### src/rtl/soc_ahb42mem_master_pkg.sv
// ============================================================================
// Package : soc_ahb4_pkg
// AHB4 encodings shared by the native-to-AHB4 master bridge.
// Rev     : 1.0
// ============================================================================
`default_nettype none

package soc_ahb4_pkg;

  typedef enum logic [1:0] {
    HTRANS_IDLE   = 2'b00,
    HTRANS_NONSEQ = 2'b10
  } htrans_e;

  localparam logic [2:0] HSIZE_BYTE    = 3'd0;
  localparam logic [2:0] HSIZE_HALF    = 3'd1;
  localparam logic [2:0] HSIZE_WORD    = 3'd2;
  localparam logic [2:0] HBURST_SINGLE = 3'b000;
  localparam logic       HRESP_OKAY    = 1'b0;
  localparam logic       HRESP_ERROR   = 1'b1;

  // hsize encoding of a transfer that covers every lane of the bus.
  function automatic logic [2:0] full_lane_size(input int lanes);
    if (lanes >= 4)      return HSIZE_WORD;
    else if (lanes == 2) return HSIZE_HALF;
    else                 return HSIZE_BYTE;
  endfunction

endpackage

`default_nettype wire

### src/rtl/soc_ahb42mem_master_if.sv
// ============================================================================
// Interface : soc_ahb42mem_master_if
// Native request port plus AHB4 master-side bus of the memory bridge.
// Rev       : 1.0
// ============================================================================
`default_nettype none

interface soc_ahb42mem_master_if #(
  parameter int PLEN = 32,
  parameter int XLEN = 32
);
  localparam int SW = XLEN / 8;

  logic            req_i;
  logic            we_i;
  logic [PLEN-1:0] addr_i;
  logic [XLEN-1:0] wdata_i;
  logic [SW-1:0]   be_i;
  logic            ack_o;
  logic            rvalid_o;
  logic [XLEN-1:0] rdata_o;
  logic            err_o;

  logic            ahb4_hsel_o;
  logic [PLEN-1:0] ahb4_haddr_o;
  logic [XLEN-1:0] ahb4_hwdata_o;
  logic            ahb4_hwrite_o;
  logic [2:0]      ahb4_hsize_o;
  logic [2:0]      ahb4_hburst_o;
  logic [3:0]      ahb4_hprot_o;
  logic [1:0]      ahb4_htrans_o;
  logic            ahb4_hmastlock_o;
  logic [XLEN-1:0] ahb4_hrdata_i;
  logic            ahb4_hready_i;
  logic            ahb4_hresp_i;

  modport master (
    input  req_i, we_i, addr_i, wdata_i, be_i,
    input  ahb4_hrdata_i, ahb4_hready_i, ahb4_hresp_i,
    output ack_o, rvalid_o, rdata_o, err_o,
    output ahb4_hsel_o, ahb4_haddr_o, ahb4_hwdata_o, ahb4_hwrite_o, ahb4_hsize_o,
    output ahb4_hburst_o, ahb4_hprot_o, ahb4_htrans_o, ahb4_hmastlock_o
  );

  modport slave (
    output req_i, we_i, addr_i, wdata_i, be_i,
    output ahb4_hrdata_i, ahb4_hready_i, ahb4_hresp_i,
    input  ack_o, rvalid_o, rdata_o, err_o,
    input  ahb4_hsel_o, ahb4_haddr_o, ahb4_hwdata_o, ahb4_hwrite_o, ahb4_hsize_o,
    input  ahb4_hburst_o, ahb4_hprot_o, ahb4_htrans_o, ahb4_hmastlock_o
  );

endinterface

`default_nettype wire

### src/rtl/soc_ahb42mem_master_be2size.sv
// ============================================================================
// Module : soc_ahb4_be2size
// Byte-enable pattern to {hsize, address low bits, illegal} decoder.
// Rev    : 1.0
// ============================================================================
`default_nettype none

module soc_ahb4_be2size
  import soc_ahb4_pkg::*;
#(
  parameter int SW = 4
) (
  input  logic [SW-1:0] be,
  output logic [2:0]    hsize,
  output logic [1:0]    addr_lsb,
  output logic          illegal
);

  always_comb begin
    hsize    = HSIZE_BYTE;
    addr_lsb = 2'd0;
    illegal  = 1'b1;
    if (be == {SW{1'b1}}) begin
      hsize   = full_lane_size(SW);
      illegal = 1'b0;
    end else begin
      for (int i = 0; i < SW; i++) begin
        if (be == SW'(1 << i)) begin
          hsize    = HSIZE_BYTE;
          addr_lsb = 2'(i);
          illegal  = 1'b0;
        end
      end
      // Halfwords only exist as a sub-transfer on a 32-bit bus, and must be aligned.
      if (SW == 4) begin
        for (int i = 0; i < SW; i += 2) begin
          if (be == SW'(3 << i)) begin
            hsize    = HSIZE_HALF;
            addr_lsb = 2'(i);
            illegal  = 1'b0;
          end
        end
      end
    end
  end

endmodule

`default_nettype wire

### src/rtl/soc_ahb42mem_master.sv
// ============================================================================
// Module : soc_ahb42mem_master
// Native req/ack memory port to single NONSEQ AHB4 transfers.
// Optional overlap of address/data phases: SOC_AHB4_MASTER_PIPELINE_EN.
// Rev    : 1.0
// ============================================================================
`default_nettype none

module soc_ahb42mem_master
  import soc_ahb4_pkg::*;
#(
  parameter int         PLEN          = 32,
  parameter int         XLEN          = 32,
  parameter logic [3:0] HPROT_DEFAULT = 4'b0011
) (
  input  logic                  ahb4_clk_i,
  input  logic                  ahb4_rst_i,
  soc_ahb42mem_master_if.master bus
);

  localparam int              SW        = XLEN / 8;
  localparam logic [PLEN-1:0] LANE_MASK = PLEN'(SW - 1);

  logic [2:0] w_dec_size;
  logic [1:0] w_dec_lsb;
  logic       w_dec_illegal;

  soc_ahb4_be2size #(.SW(SW)) u_be2size (
    .be       (bus.be_i),
    .hsize    (w_dec_size),
    .addr_lsb (w_dec_lsb),
    .illegal  (w_dec_illegal)
  );

  // Address-phase slot; r_a_ill marks a slot (illegal be or cancelled) that drives IDLE and completes with error.
  logic            r_a_valid;
  logic            r_a_ill;
  logic            r_a_write;
  logic [PLEN-1:0] r_a_addr;
  logic [2:0]      r_a_size;
  logic [XLEN-1:0] r_a_wdata;

  logic            r_d_valid;
  logic            r_d_ill;
  logic            r_d_write;
  logic [XLEN-1:0] r_d_wdata;

  logic            r_err_hold;
  logic            r_rvalid;
  logic            r_err;
  logic [XLEN-1:0] r_rdata;

  logic w_d_done;
  logic w_a_move;
  logic w_a_free;
  logic w_err_first;
  logic w_pipe_ok;
  logic w_ack;

  assign w_d_done    = r_d_valid & bus.ahb4_hready_i;
  assign w_a_move    = r_a_valid & bus.ahb4_hready_i;
  assign w_a_free    = ~r_a_valid | bus.ahb4_hready_i;
  assign w_err_first = r_d_valid & ~r_d_ill & (bus.ahb4_hresp_i == HRESP_ERROR) & ~bus.ahb4_hready_i;

`ifdef SOC_AHB4_MASTER_PIPELINE_EN
  assign w_pipe_ok = 1'b1;
`else
  assign w_pipe_ok = ~r_a_valid &
                     (~r_d_valid | (bus.ahb4_hready_i & (bus.ahb4_hresp_i == HRESP_OKAY)));
`endif

  assign w_ack = bus.req_i & w_a_free & ~r_err_hold & ~w_err_first & w_pipe_ok;

  always_ff @(posedge ahb4_clk_i) begin
    if (ahb4_rst_i) begin
      r_a_valid  <= 1'b0;
      r_a_ill    <= 1'b0;
      r_a_write  <= 1'b0;
      r_a_addr   <= '0;
      r_a_size   <= '0;
      r_a_wdata  <= '0;
      r_d_valid  <= 1'b0;
      r_d_ill    <= 1'b0;
      r_d_write  <= 1'b0;
      r_d_wdata  <= '0;
      r_err_hold <= 1'b0;
      r_rvalid   <= 1'b0;
      r_err      <= 1'b0;
      r_rdata    <= '0;
    end else begin
      r_rvalid <= w_d_done;
      r_err    <= w_d_done & (r_d_ill | (bus.ahb4_hresp_i == HRESP_ERROR));
      if (w_d_done) begin
        r_rdata <= (r_d_write | r_d_ill) ? '0 : bus.ahb4_hrdata_i;
      end

      if (w_a_move) begin
        r_d_valid <= 1'b1;
        r_d_ill   <= r_a_ill;
        r_d_write <= r_a_write;
        r_d_wdata <= r_a_wdata;
      end else if (w_d_done) begin
        r_d_valid <= 1'b0;
      end

      if (w_ack) begin
        r_a_valid <= 1'b1;
        r_a_ill   <= w_dec_illegal;
        r_a_write <= bus.we_i;
        r_a_addr  <= (bus.addr_i & ~LANE_MASK) | PLEN'(w_dec_lsb);
        r_a_size  <= w_dec_size;
        r_a_wdata <= bus.wdata_i;
      end else if (w_a_move) begin
        r_a_valid <= 1'b0;
      end else if (w_err_first & r_a_valid) begin
        // Two-cycle ERROR response: withdraw the pending address and report it as failed.
        r_a_ill <= 1'b1;
      end

      if (w_err_first) begin
        r_err_hold <= 1'b1;
      end else if (bus.ahb4_hready_i & ~r_a_valid) begin
        r_err_hold <= 1'b0;
      end
    end
  end

  assign bus.ack_o            = w_ack;
  assign bus.rvalid_o         = r_rvalid;
  assign bus.rdata_o          = r_rdata;
  assign bus.err_o            = r_err;
  assign bus.ahb4_hsel_o      = r_a_valid & ~r_a_ill;
  assign bus.ahb4_htrans_o    = (r_a_valid & ~r_a_ill) ? HTRANS_NONSEQ : HTRANS_IDLE;
  assign bus.ahb4_haddr_o     = r_a_addr;
  assign bus.ahb4_hwrite_o    = r_a_write;
  assign bus.ahb4_hsize_o     = r_a_size;
  assign bus.ahb4_hwdata_o    = r_d_wdata;
  assign bus.ahb4_hburst_o    = HBURST_SINGLE;
  assign bus.ahb4_hprot_o     = HPROT_DEFAULT;
  assign bus.ahb4_hmastlock_o = 1'b0;

endmodule

`default_nettype wire

### src/flat_wrapper.sv
// flat-port wrapper written by rule: the top's interface ports become plain ports
module soc_ahb42mem_master_flat import soc_ahb4_pkg::*;
#(
  parameter int         PLEN          = 32,
  parameter int         XLEN          = 32,
  parameter logic [3:0] HPROT_DEFAULT = 4'b0011
)
  (ahb4_clk_i, ahb4_rst_i, bus_req_i, bus_we_i, bus_addr_i, bus_wdata_i, bus_be_i, bus_ahb4_hrdata_i, bus_ahb4_hready_i, bus_ahb4_hresp_i, bus_ack_o, bus_rvalid_o, bus_rdata_o, bus_err_o, bus_ahb4_hsel_o, bus_ahb4_haddr_o, bus_ahb4_hwdata_o, bus_ahb4_hwrite_o, bus_ahb4_hsize_o, bus_ahb4_hburst_o, bus_ahb4_hprot_o, bus_ahb4_htrans_o, bus_ahb4_hmastlock_o);
  soc_ahb42mem_master_if #(.PLEN(PLEN), .XLEN(XLEN)) bus_i ();
  input  logic ahb4_clk_i;
  input  logic ahb4_rst_i;
  input wire logic [$bits(bus_i.req_i)-1:0] bus_req_i;
  input wire logic [$bits(bus_i.we_i)-1:0] bus_we_i;
  input wire logic [$bits(bus_i.addr_i)-1:0] bus_addr_i;
  input wire logic [$bits(bus_i.wdata_i)-1:0] bus_wdata_i;
  input wire logic [$bits(bus_i.be_i)-1:0] bus_be_i;
  input wire logic [$bits(bus_i.ahb4_hrdata_i)-1:0] bus_ahb4_hrdata_i;
  input wire logic [$bits(bus_i.ahb4_hready_i)-1:0] bus_ahb4_hready_i;
  input wire logic [$bits(bus_i.ahb4_hresp_i)-1:0] bus_ahb4_hresp_i;
  output wire logic [$bits(bus_i.ack_o)-1:0] bus_ack_o;
  output wire logic [$bits(bus_i.rvalid_o)-1:0] bus_rvalid_o;
  output wire logic [$bits(bus_i.rdata_o)-1:0] bus_rdata_o;
  output wire logic [$bits(bus_i.err_o)-1:0] bus_err_o;
  output wire logic [$bits(bus_i.ahb4_hsel_o)-1:0] bus_ahb4_hsel_o;
  output wire logic [$bits(bus_i.ahb4_haddr_o)-1:0] bus_ahb4_haddr_o;
  output wire logic [$bits(bus_i.ahb4_hwdata_o)-1:0] bus_ahb4_hwdata_o;
  output wire logic [$bits(bus_i.ahb4_hwrite_o)-1:0] bus_ahb4_hwrite_o;
  output wire logic [$bits(bus_i.ahb4_hsize_o)-1:0] bus_ahb4_hsize_o;
  output wire logic [$bits(bus_i.ahb4_hburst_o)-1:0] bus_ahb4_hburst_o;
  output wire logic [$bits(bus_i.ahb4_hprot_o)-1:0] bus_ahb4_hprot_o;
  output wire logic [$bits(bus_i.ahb4_htrans_o)-1:0] bus_ahb4_htrans_o;
  output wire logic [$bits(bus_i.ahb4_hmastlock_o)-1:0] bus_ahb4_hmastlock_o;
  assign bus_i.req_i = bus_req_i;
  assign bus_i.we_i = bus_we_i;
  assign bus_i.addr_i = bus_addr_i;
  assign bus_i.wdata_i = bus_wdata_i;
  assign bus_i.be_i = bus_be_i;
  assign bus_i.ahb4_hrdata_i = bus_ahb4_hrdata_i;
  assign bus_i.ahb4_hready_i = bus_ahb4_hready_i;
  assign bus_i.ahb4_hresp_i = bus_ahb4_hresp_i;
  assign bus_ack_o = bus_i.ack_o;
  assign bus_rvalid_o = bus_i.rvalid_o;
  assign bus_rdata_o = bus_i.rdata_o;
  assign bus_err_o = bus_i.err_o;
  assign bus_ahb4_hsel_o = bus_i.ahb4_hsel_o;
  assign bus_ahb4_haddr_o = bus_i.ahb4_haddr_o;
  assign bus_ahb4_hwdata_o = bus_i.ahb4_hwdata_o;
  assign bus_ahb4_hwrite_o = bus_i.ahb4_hwrite_o;
  assign bus_ahb4_hsize_o = bus_i.ahb4_hsize_o;
  assign bus_ahb4_hburst_o = bus_i.ahb4_hburst_o;
  assign bus_ahb4_hprot_o = bus_i.ahb4_hprot_o;
  assign bus_ahb4_htrans_o = bus_i.ahb4_htrans_o;
  assign bus_ahb4_hmastlock_o = bus_i.ahb4_hmastlock_o;
  soc_ahb42mem_master #(.PLEN(PLEN), .XLEN(XLEN), .HPROT_DEFAULT(HPROT_DEFAULT)) u_core (.ahb4_clk_i(ahb4_clk_i), .ahb4_rst_i(ahb4_rst_i), .bus(bus_i));
endmodule
### config.mk
export PLATFORM = ihp-sg13g2
export DESIGN_NAME = soc_ahb42mem_master_flat
export DESIGN_NICKNAME = d
export VERILOG_FILES = /design/src/rtl/soc_ahb42mem_master_pkg.sv /design/src/rtl/soc_ahb42mem_master_if.sv /design/src/rtl/soc_ahb42mem_master_be2size.sv /design/src/rtl/soc_ahb42mem_master.sv /design/src/flat_wrapper.sv
export SDC_FILE = /design/constraint.sdc
export NUM_CORES = 1
export LEC_CHECK = 0
export BUFFER_PORTS_ARGS = -buffer_cell sg13g2_buf_2
export CORE_AREA = 22 22 150 204
export DETAILED_ROUTE_END_ITERATION = 12
export DIE_AREA = 0 0 172 226
export PLACE_DENSITY = 0.79
export SETUP_SLACK_MARGIN = 0.02
export SYNTH_ARGS = -nofsm -noshare
export SYNTH_HDL_FRONTEND = slang
export SYNTH_SLANG_ARGS = --single-unit
### constraint.sdc
create_clock -name ahb4_clk_i -period 1.4 [get_ports ahb4_clk_i]
set_clock_uncertainty 0.2 [all_clocks]
set_input_delay 0.07 -clock ahb4_clk_i [delete_from_list [all_inputs] [get_ports ahb4_clk_i]]
set_output_delay 0.07 -clock ahb4_clk_i [all_outputs]
set_load 0.01 [all_outputs]
==> results_dict.tcl, run 1 <==
set metrics [dict create \
    result_of_the_run "finished with violations" \
    violations_in_the_final_reports "max-fanout violations" \
    syn_avg_cell_area_sq_um 18.0 \
    grt_pass1_vias 6623 \
    maxCapViolations 0 \
    critPathRequiredTime_ps 1130 \
    timing_worst_slew_pin_value_ps 264 \
    fp.dieArea_sq_um 38900 \
    whs_ps 58.1 \
    cts.sink_count 139 \
    final_min_period_over_clock_period 0.986 \
    placed_cells 1009 \
    timing.critical_path.from_type "register" \
    route.antenna.remaining_nets 0 \
    metal2_usage 0.308 \
    final.setup.worst_slack_ps 19.9 \
    place_congestion 0.557 \
    cts_htree_levels 5 \
    crit_path_max_fo 5 \
    p_total_mw 11.4 \
    pre_cts_ws_ps 14.2 \
    dp.final_hpwl_mm 21.0 \
    total_clock_buffers_created_by_cts 49 \
    row_count 47 \
    period_needed_ps 1380 \
    drt-total-wl_mm 33.2 \
    ctsRootBufferMaster "sg13g2_buf_8" \
    fill_cells 815 \
    worst_path_largest_cell_delay_ps 230 \
    globalRoutemetal4Util 0.0119 \
    worstPathCellList "o21ai_1 > buf_2 > buf_2 > nand2_2 > inv_2 > buf_8" \
    post_synth_num_cell_types 30 \
    grt.metal3_usage 0.152 \
    drive_gt1_frac 0.249 \
    synth_seq_cells 139 \
    setup_viol 0 \
    ir_drop_v 0.00935 \
    grt_max_degree 17 \
    die_y_um 226 \
    final_number_of_max_transition_violations 0 \
    timing.fmax_mhz 725 \
    timing.critical_path.mode_cell "sg13g2_buf_2" \
    power_leakage_nw 483 \
    globalRouteTotalUtil 0.113 \
    cts_tree "done" \
    start_util 0.495 \
    postLayoutCoreUtil 0.785 \
    chipWidth_um 172 \
    worst_setup_hold_path_clk_slew_ps 30 \
    largest_delay_contributor_family_on_the_critical_path "buffers and inverters" \
    detail_route.drc_violations 0 \
    routed_via_density 5.59 \
    detailedRoute.firstPassIterationCount 5 \
    clk_path_buf_depth 3 \
    layout.nets 1287 \
    setup_repair_after_global_routing_missed_its_margin "yes" \
    area_delta_synth_final_pct 58.7 \
    placed_area_sq_um 14300 \
    mappedNetlistArea_sq_um 11200 \
    hold_path_class "input port to register" \
    portBuffers 207 \
    nWellTaps 0 \
    leading_cell_type_in_the_layout_fill_and_taps_excluded "sg13g2_buf_2" \
    num_antenna_cells 0 \
    synth_seq_area_share 0.607 \
    synth_warnings 1 \
    antenna_violations_before_repair 0 \
    core_area_sq_um 22700 \
    layout.cells.most_common_list "sg13g2_buf_2 (224), sg13g2_tiehi (141), sg13g2_dfrbpq_1 (137), sg13g2_dlygate4sd3_1 (109), sg13g2_a21oi_1 (106)" \
    path_buf_inv 4 \
    max_transition_margin 0.895 \
    fin_cells 1190 \
    route.detailed.wl_per_inst_um 27.9 \
    via_count_of_the_routed_design 6656 \
    floorplan.io_pins 220 \
    pins_over_their_fanout_limit 1 \
    detail_route.iter0.violations 374 \
    post_synth_inst_count 624 \
    critPathCaptureType "output port" \
    later_pin_clock_latency_in_the_skew_report_ps 360 \
    grt_most_used_layer "Metal2" \
    crit_type "register to output port" \
    grt_first_pass_wirelength_mm 48.6 \
    grt-ovfl-total 0 \
    fin_area_sq_um 17800 \
    pwr_density_cell_nw_per_um2 640 \
    finalHoldViolations 0 \
    final.setup.tns_ps 0 \
    arrival_ps 1110 \
    worst_path_max_delay_cell "sg13g2_dfrbpq_1" \
]
cells in the mapped netlist:
master             n  area share
sg13g2_dfrbpq_1  139        0.61
sg13g2_a21oi_1   107       0.087
sg13g2_nand2_1    73       0.047
sg13g2_o21ai_1    69       0.056
sg13g2_nand3_1    65       0.053
sg13g2_buf_1      39       0.025
sg13g2_nor2_1     38       0.025
sg13g2_a22oi_1    32       0.031
sg13g2_buf_2      18       0.015
sg13g2_buf_8      11       0.023
sg13g2_buf_4       6      0.0078
sg13g2_inv_1       4      0.0019
sg13g2_nor3_1      4      0.0032
sg13g2_and2_1      2      0.0016
sg13g2_nor2b_1     2      0.0016
sg13g2_and3_1      1      0.0011
sg13g2_and4_1      1      0.0013
sg13g2_inv_2       1     0.00065
sg13g2_inv_4       1     0.00097
sg13g2_mux2_1      1      0.0016
sg13g2_nand2b_1    1     0.00081
sg13g2_nand3b_1    1      0.0011
sg13g2_nand4_1     1     0.00097
sg13g2_nor4_1      1     0.00097
sg13g2_nor4_2      1      0.0019
sg13g2_or2_1       1     0.00081
sg13g2_or4_1       1      0.0013
sg13g2_tiehi       1     0.00065
sg13g2_tielo       1     0.00065
sg13g2_xnor2_1     1      0.0013
registers in the layout, summed over array words and instances, names as in the netlist:
name / flops
u_core.bus.ahb4_haddr_o: 32
u_core.bus.ahb4_hwdata_o: 32
u_core.bus.rdata_o: 32
u_core.r_a_wdata: 32
u_core.bus.ahb4_hsize_o: 2
u_core.bus.ahb4_hwrite_o: 1
u_core.bus.err_o: 1
u_core.bus.rvalid_o: 1
u_core.r_a_ill: 1
u_core.r_a_valid: 1
u_core.r_d_ill: 1
u_core.r_d_valid: 1
u_core.r_d_write: 1
u_core.r_err_hold: 1
final timing paths:
kind	depth (start not counted)	from	end	slack, ps
setup / recovery	6	u_core.r_d_valid	bus_ack_o	20
hold / removal	4	bus_addr_i[29]	u_core.bus.ahb4_haddr_o[29]	60
setup reg to reg	5	u_core.r_d_valid	u_core.r_a_ill	30
hold reg to reg	2	u_core.r_a_wdata[12]	u_core.bus.ahb4_hwdata_o[12]	90
worst reg2reg max path: stages, from the launching register on:
cell                  delay (ps)
sg13g2_dfrbpq_1              250
sg13g2_nand3b_1              140
sg13g2_dlygate4sd3_1         410
sg13g2_o21ai_1               110
sg13g2_o21ai_1                70
sg13g2_a21oi_1                70
cells by family (layout without fill, tap and decap cells):
group | Yosys count | after routing | share of synthesized area
AOI/OAI and AO/OA | 208 | 208 | 0.173
xor gates and xnor gates | 1 | 1 | 0.00129
buffers and inverters | 80 | 499 | 0.0742
DFF | 139 | 139 | 0.607
muxes | 1 | 1 | 0.00162
other | 2 | 149 | 0.00129
and+or+nand+nor | 193 | 193 | 0.141
final cells by class:
class                           instances  area (sq um)  share of cell area
Clock inverter                         11          59.9             0.00336
Inverter                                6          41.7             0.00234
Multi-Input combinational cell        403          3580               0.201
Tie cell                              149          1080              0.0607
Sequential cell                       139          6810               0.383
Clock buffer                           49          1500              0.0845
Timing Repair Buffer                  433          4730               0.265
power breakdown:
| group | switching (mW) | internal (mW) | total [mW] |
|---|---|---|---|
| Clock | 1.46 | 3.41 | 4.87 |
| Combinational | 0.443 | 0.444 | 0.888 |
| Sequential | 0.0568 | 5.58 | 5.63 |
| Total | 1.96 | 9.43 | 11.4 |
routing by layer:
layer	vias up	routed length, um
Metal1	3250	-
Metal2	3137	18000
Metal3	269	13100
Metal4	0	2040
Metal5	-	0
timing repair:
item	in CTS	in global routing
cloned	0	0
endpoints found under the hold margin	112	0
resized for setup	9	15
setup buffers	3	9
pin swaps	1	3
setup endpoints to repair	3	26
hold buffers	110	0
Note: power is estimated with default switching activity, not from simulation.
==> inputs of run 2 (changes only) <==
--- a/config.mk
+++ b/config.mk
@@ -7,6 +7,7 @@
 export LEC_CHECK = 0
 export BUFFER_PORTS_ARGS = -buffer_cell sg13g2_buf_2
 export CORE_AREA = 22 22 150 204
+export CTS_BUF_LIST = sg13g2_buf_4 sg13g2_buf_8
 export DETAILED_ROUTE_END_ITERATION = 12
 export DIE_AREA = 0 0 172 226
 export PLACE_DENSITY = 0.79
==> results_dict.tcl, run 2 (synthesized netlist as in run 1, its figures left out) <==
set metrics [dict create \
    layout.cells.most_common_list "sg13g2_buf_2 (221), sg13g2_tiehi (141), sg13g2_dfrbpq_1 (136), sg13g2_dlygate4sd3_1 (110), sg13g2_a21oi_1 (107)" \
    worst_path_max_delay_cell "sg13g2_dlygate4sd3_1" \
    row_count 47 \
    critPathCaptureType "register" \
    largest_delay_contributor_family_on_the_critical_path "buffers and inverters" \
    fin_cells 1184 \
    critPathRequiredTime_ps 1370 \
    fill_cells 870 \
    timing.critical_path.mode_cell "sg13g2_o21ai_1" \
    grt-ovfl-total 0 \
    start_util 0.495 \
    result_of_the_run "finished with violations" \
    globalRouteTotalUtil 0.111 \
    worst_path_largest_cell_delay_ps 400 \
    setup_viol 0 \
    routed_via_density 5.49 \
    final_min_period_over_clock_period 0.959 \
    period_needed_ps 1340 \
    detail_route.drc_violations 0 \
    timing_worst_slew_pin_value_ps 246 \
    via_count_of_the_routed_design 6502 \
    final_number_of_max_transition_violations 0 \
    ctsRootBufferMaster "sg13g2_buf_8" \
    placed_cells 1009 \
    pwr_density_cell_nw_per_um2 600 \
    detailedRoute.firstPassIterationCount 4 \
    hold_path_class "input port to register" \
    cts.sink_count 139 \
    route.antenna.remaining_nets 0 \
    timing.critical_path.from_type "register" \
    crit_path_max_fo 6 \
    area_delta_synth_final_pct 54.8 \
    fp.dieArea_sq_um 38900 \
    max_transition_margin 0.902 \
    ir_drop_v 0.00972 \
    worst_setup_hold_path_clk_slew_ps 30 \
    later_pin_clock_latency_in_the_skew_report_ps 300 \
    leading_cell_type_in_the_layout_fill_and_taps_excluded "sg13g2_buf_2" \
    die_y_um 226 \
    worstPathCellList "buf_1 > nand2b_1 > dlygate4sd3_1 > o21ai_1 > o21ai_1 > a21oi_1" \
    place_congestion 0.557 \
    crit_type "register to register" \
    arrival_ps 1320 \
    path_buf_inv 2 \
    finalHoldViolations 0 \
    floorplan.io_pins 220 \
    violations_in_the_final_reports "max-fanout violations" \
    grt_first_pass_wirelength_mm 47.9 \
    detail_route.iter0.violations 322 \
    nWellTaps 0 \
    drive_gt1_frac 0.246 \
    core_area_sq_um 22700 \
    timing.fmax_mhz 745 \
    cts_tree "done" \
    antenna_violations_before_repair 0 \
    dp.final_hpwl_mm 21.0 \
    drt-total-wl_mm 32.3 \
    grt_pass1_vias 6584 \
    total_clock_buffers_created_by_cts 49 \
    clk_path_buf_depth 3 \
    num_antenna_cells 0 \
    layout.nets 1281 \
    cts_htree_levels 5 \
    pins_over_their_fanout_limit 1 \
    maxCapViolations 0 \
    portBuffers 207 \
    power_leakage_nw 493 \
    route.detailed.wl_per_inst_um 27.3 \
    grt_max_degree 17 \
    final.setup.tns_ps 0 \
    chipWidth_um 172 \
]
-- run 2: cell types whose count changed in the layout (fill, tap and decap cells not counted), moves of 3 or more --
cell / change
sg13g2_buf_16: -17
sg13g2_buf_8: +15
sg13g2_buf_1: -3
sg13g2_buf_2: -3
-- run 2: repair_timing --
action                                 4_1_cts  5_1_grt
pin swaps                                    1        2
endpoints found under the hold margin      108        0
setup buffers                                1        4
hold buffers                               111        0
resized for setup                            6       11
setup endpoints to repair                    3       50
-- run 2: through the flow --
step	power (mW)	utilization	cell area [sq um]	setup WS, ps	hold WS (ps)
2_1_floorplan	6.01	-	12300	247	-20.7
3_3_place_gp	6.27	0.628	14200	37.1	44.4
3_5_place_dp	6.29	0.628	14300	14.2	45.7
4_1_cts	10.3	0.763	17300	8.00	11.7
5_1_grt	10.7	0.765	17400	-0.255	53.2
6_report	10.4	0.765	17400	56.9	53.7
-- run 2: worst register-to-register path, delay by kind of cell (launching register included) --
| kind | cells | stage delay, ps |
|---|---|---|
| compound gates | 3 | 270 |
| buf+inv | 2 | 480 |
| flops | 1 | 210 |
| simple gates | 1 | 60 |
-- run 2: final cells by class --
class	instances	area (sq um)	area share
Sequential cell	139	6810	0.393
Timing Repair Buffer	427	4640	0.267
Multi-Input combinational cell	403	3570	0.206
Clock buffer	49	1160	0.0666
Tie cell	149	1080	0.0623
Clock inverter	11	59.9	0.00345
Inverter	6	39.9	0.00230
-- run 2: report_power, final --
part	switching, mW	internal (mW)
Clock	1.34	2.58
Combinational	0.431	0.434
Sequential	0.0578	5.58
Total	1.83	8.59
-- run 2: layer usage --
metal / share of wire / wire length [um] / up-vias / GRT usage
Metal1: - / - / 3245 / -
Metal2: 0.54 / 17500 / 3007 / 0.301
Metal3: 0.40 / 13000 / 241 / 0.153
Metal4: 0.053 / 1700 / 9 / 0.00753
Metal5: 0.0012 / 40 / - / 0
-- run 2: final timing paths --
kind	from	to	slack, ps	depth (start not counted)
min	bus_ahb4_hresp_i	u_core.r_a_wdata[26]	50	5
max	u_core.r_a_valid	u_core.r_a_ill	60	6
min reg2reg	u_core.r_a_wdata[9]	u_core.bus.ahb4_hwdata_o[9]	90	2
max reg2reg	u_core.r_a_valid	u_core.r_a_ill	60	6
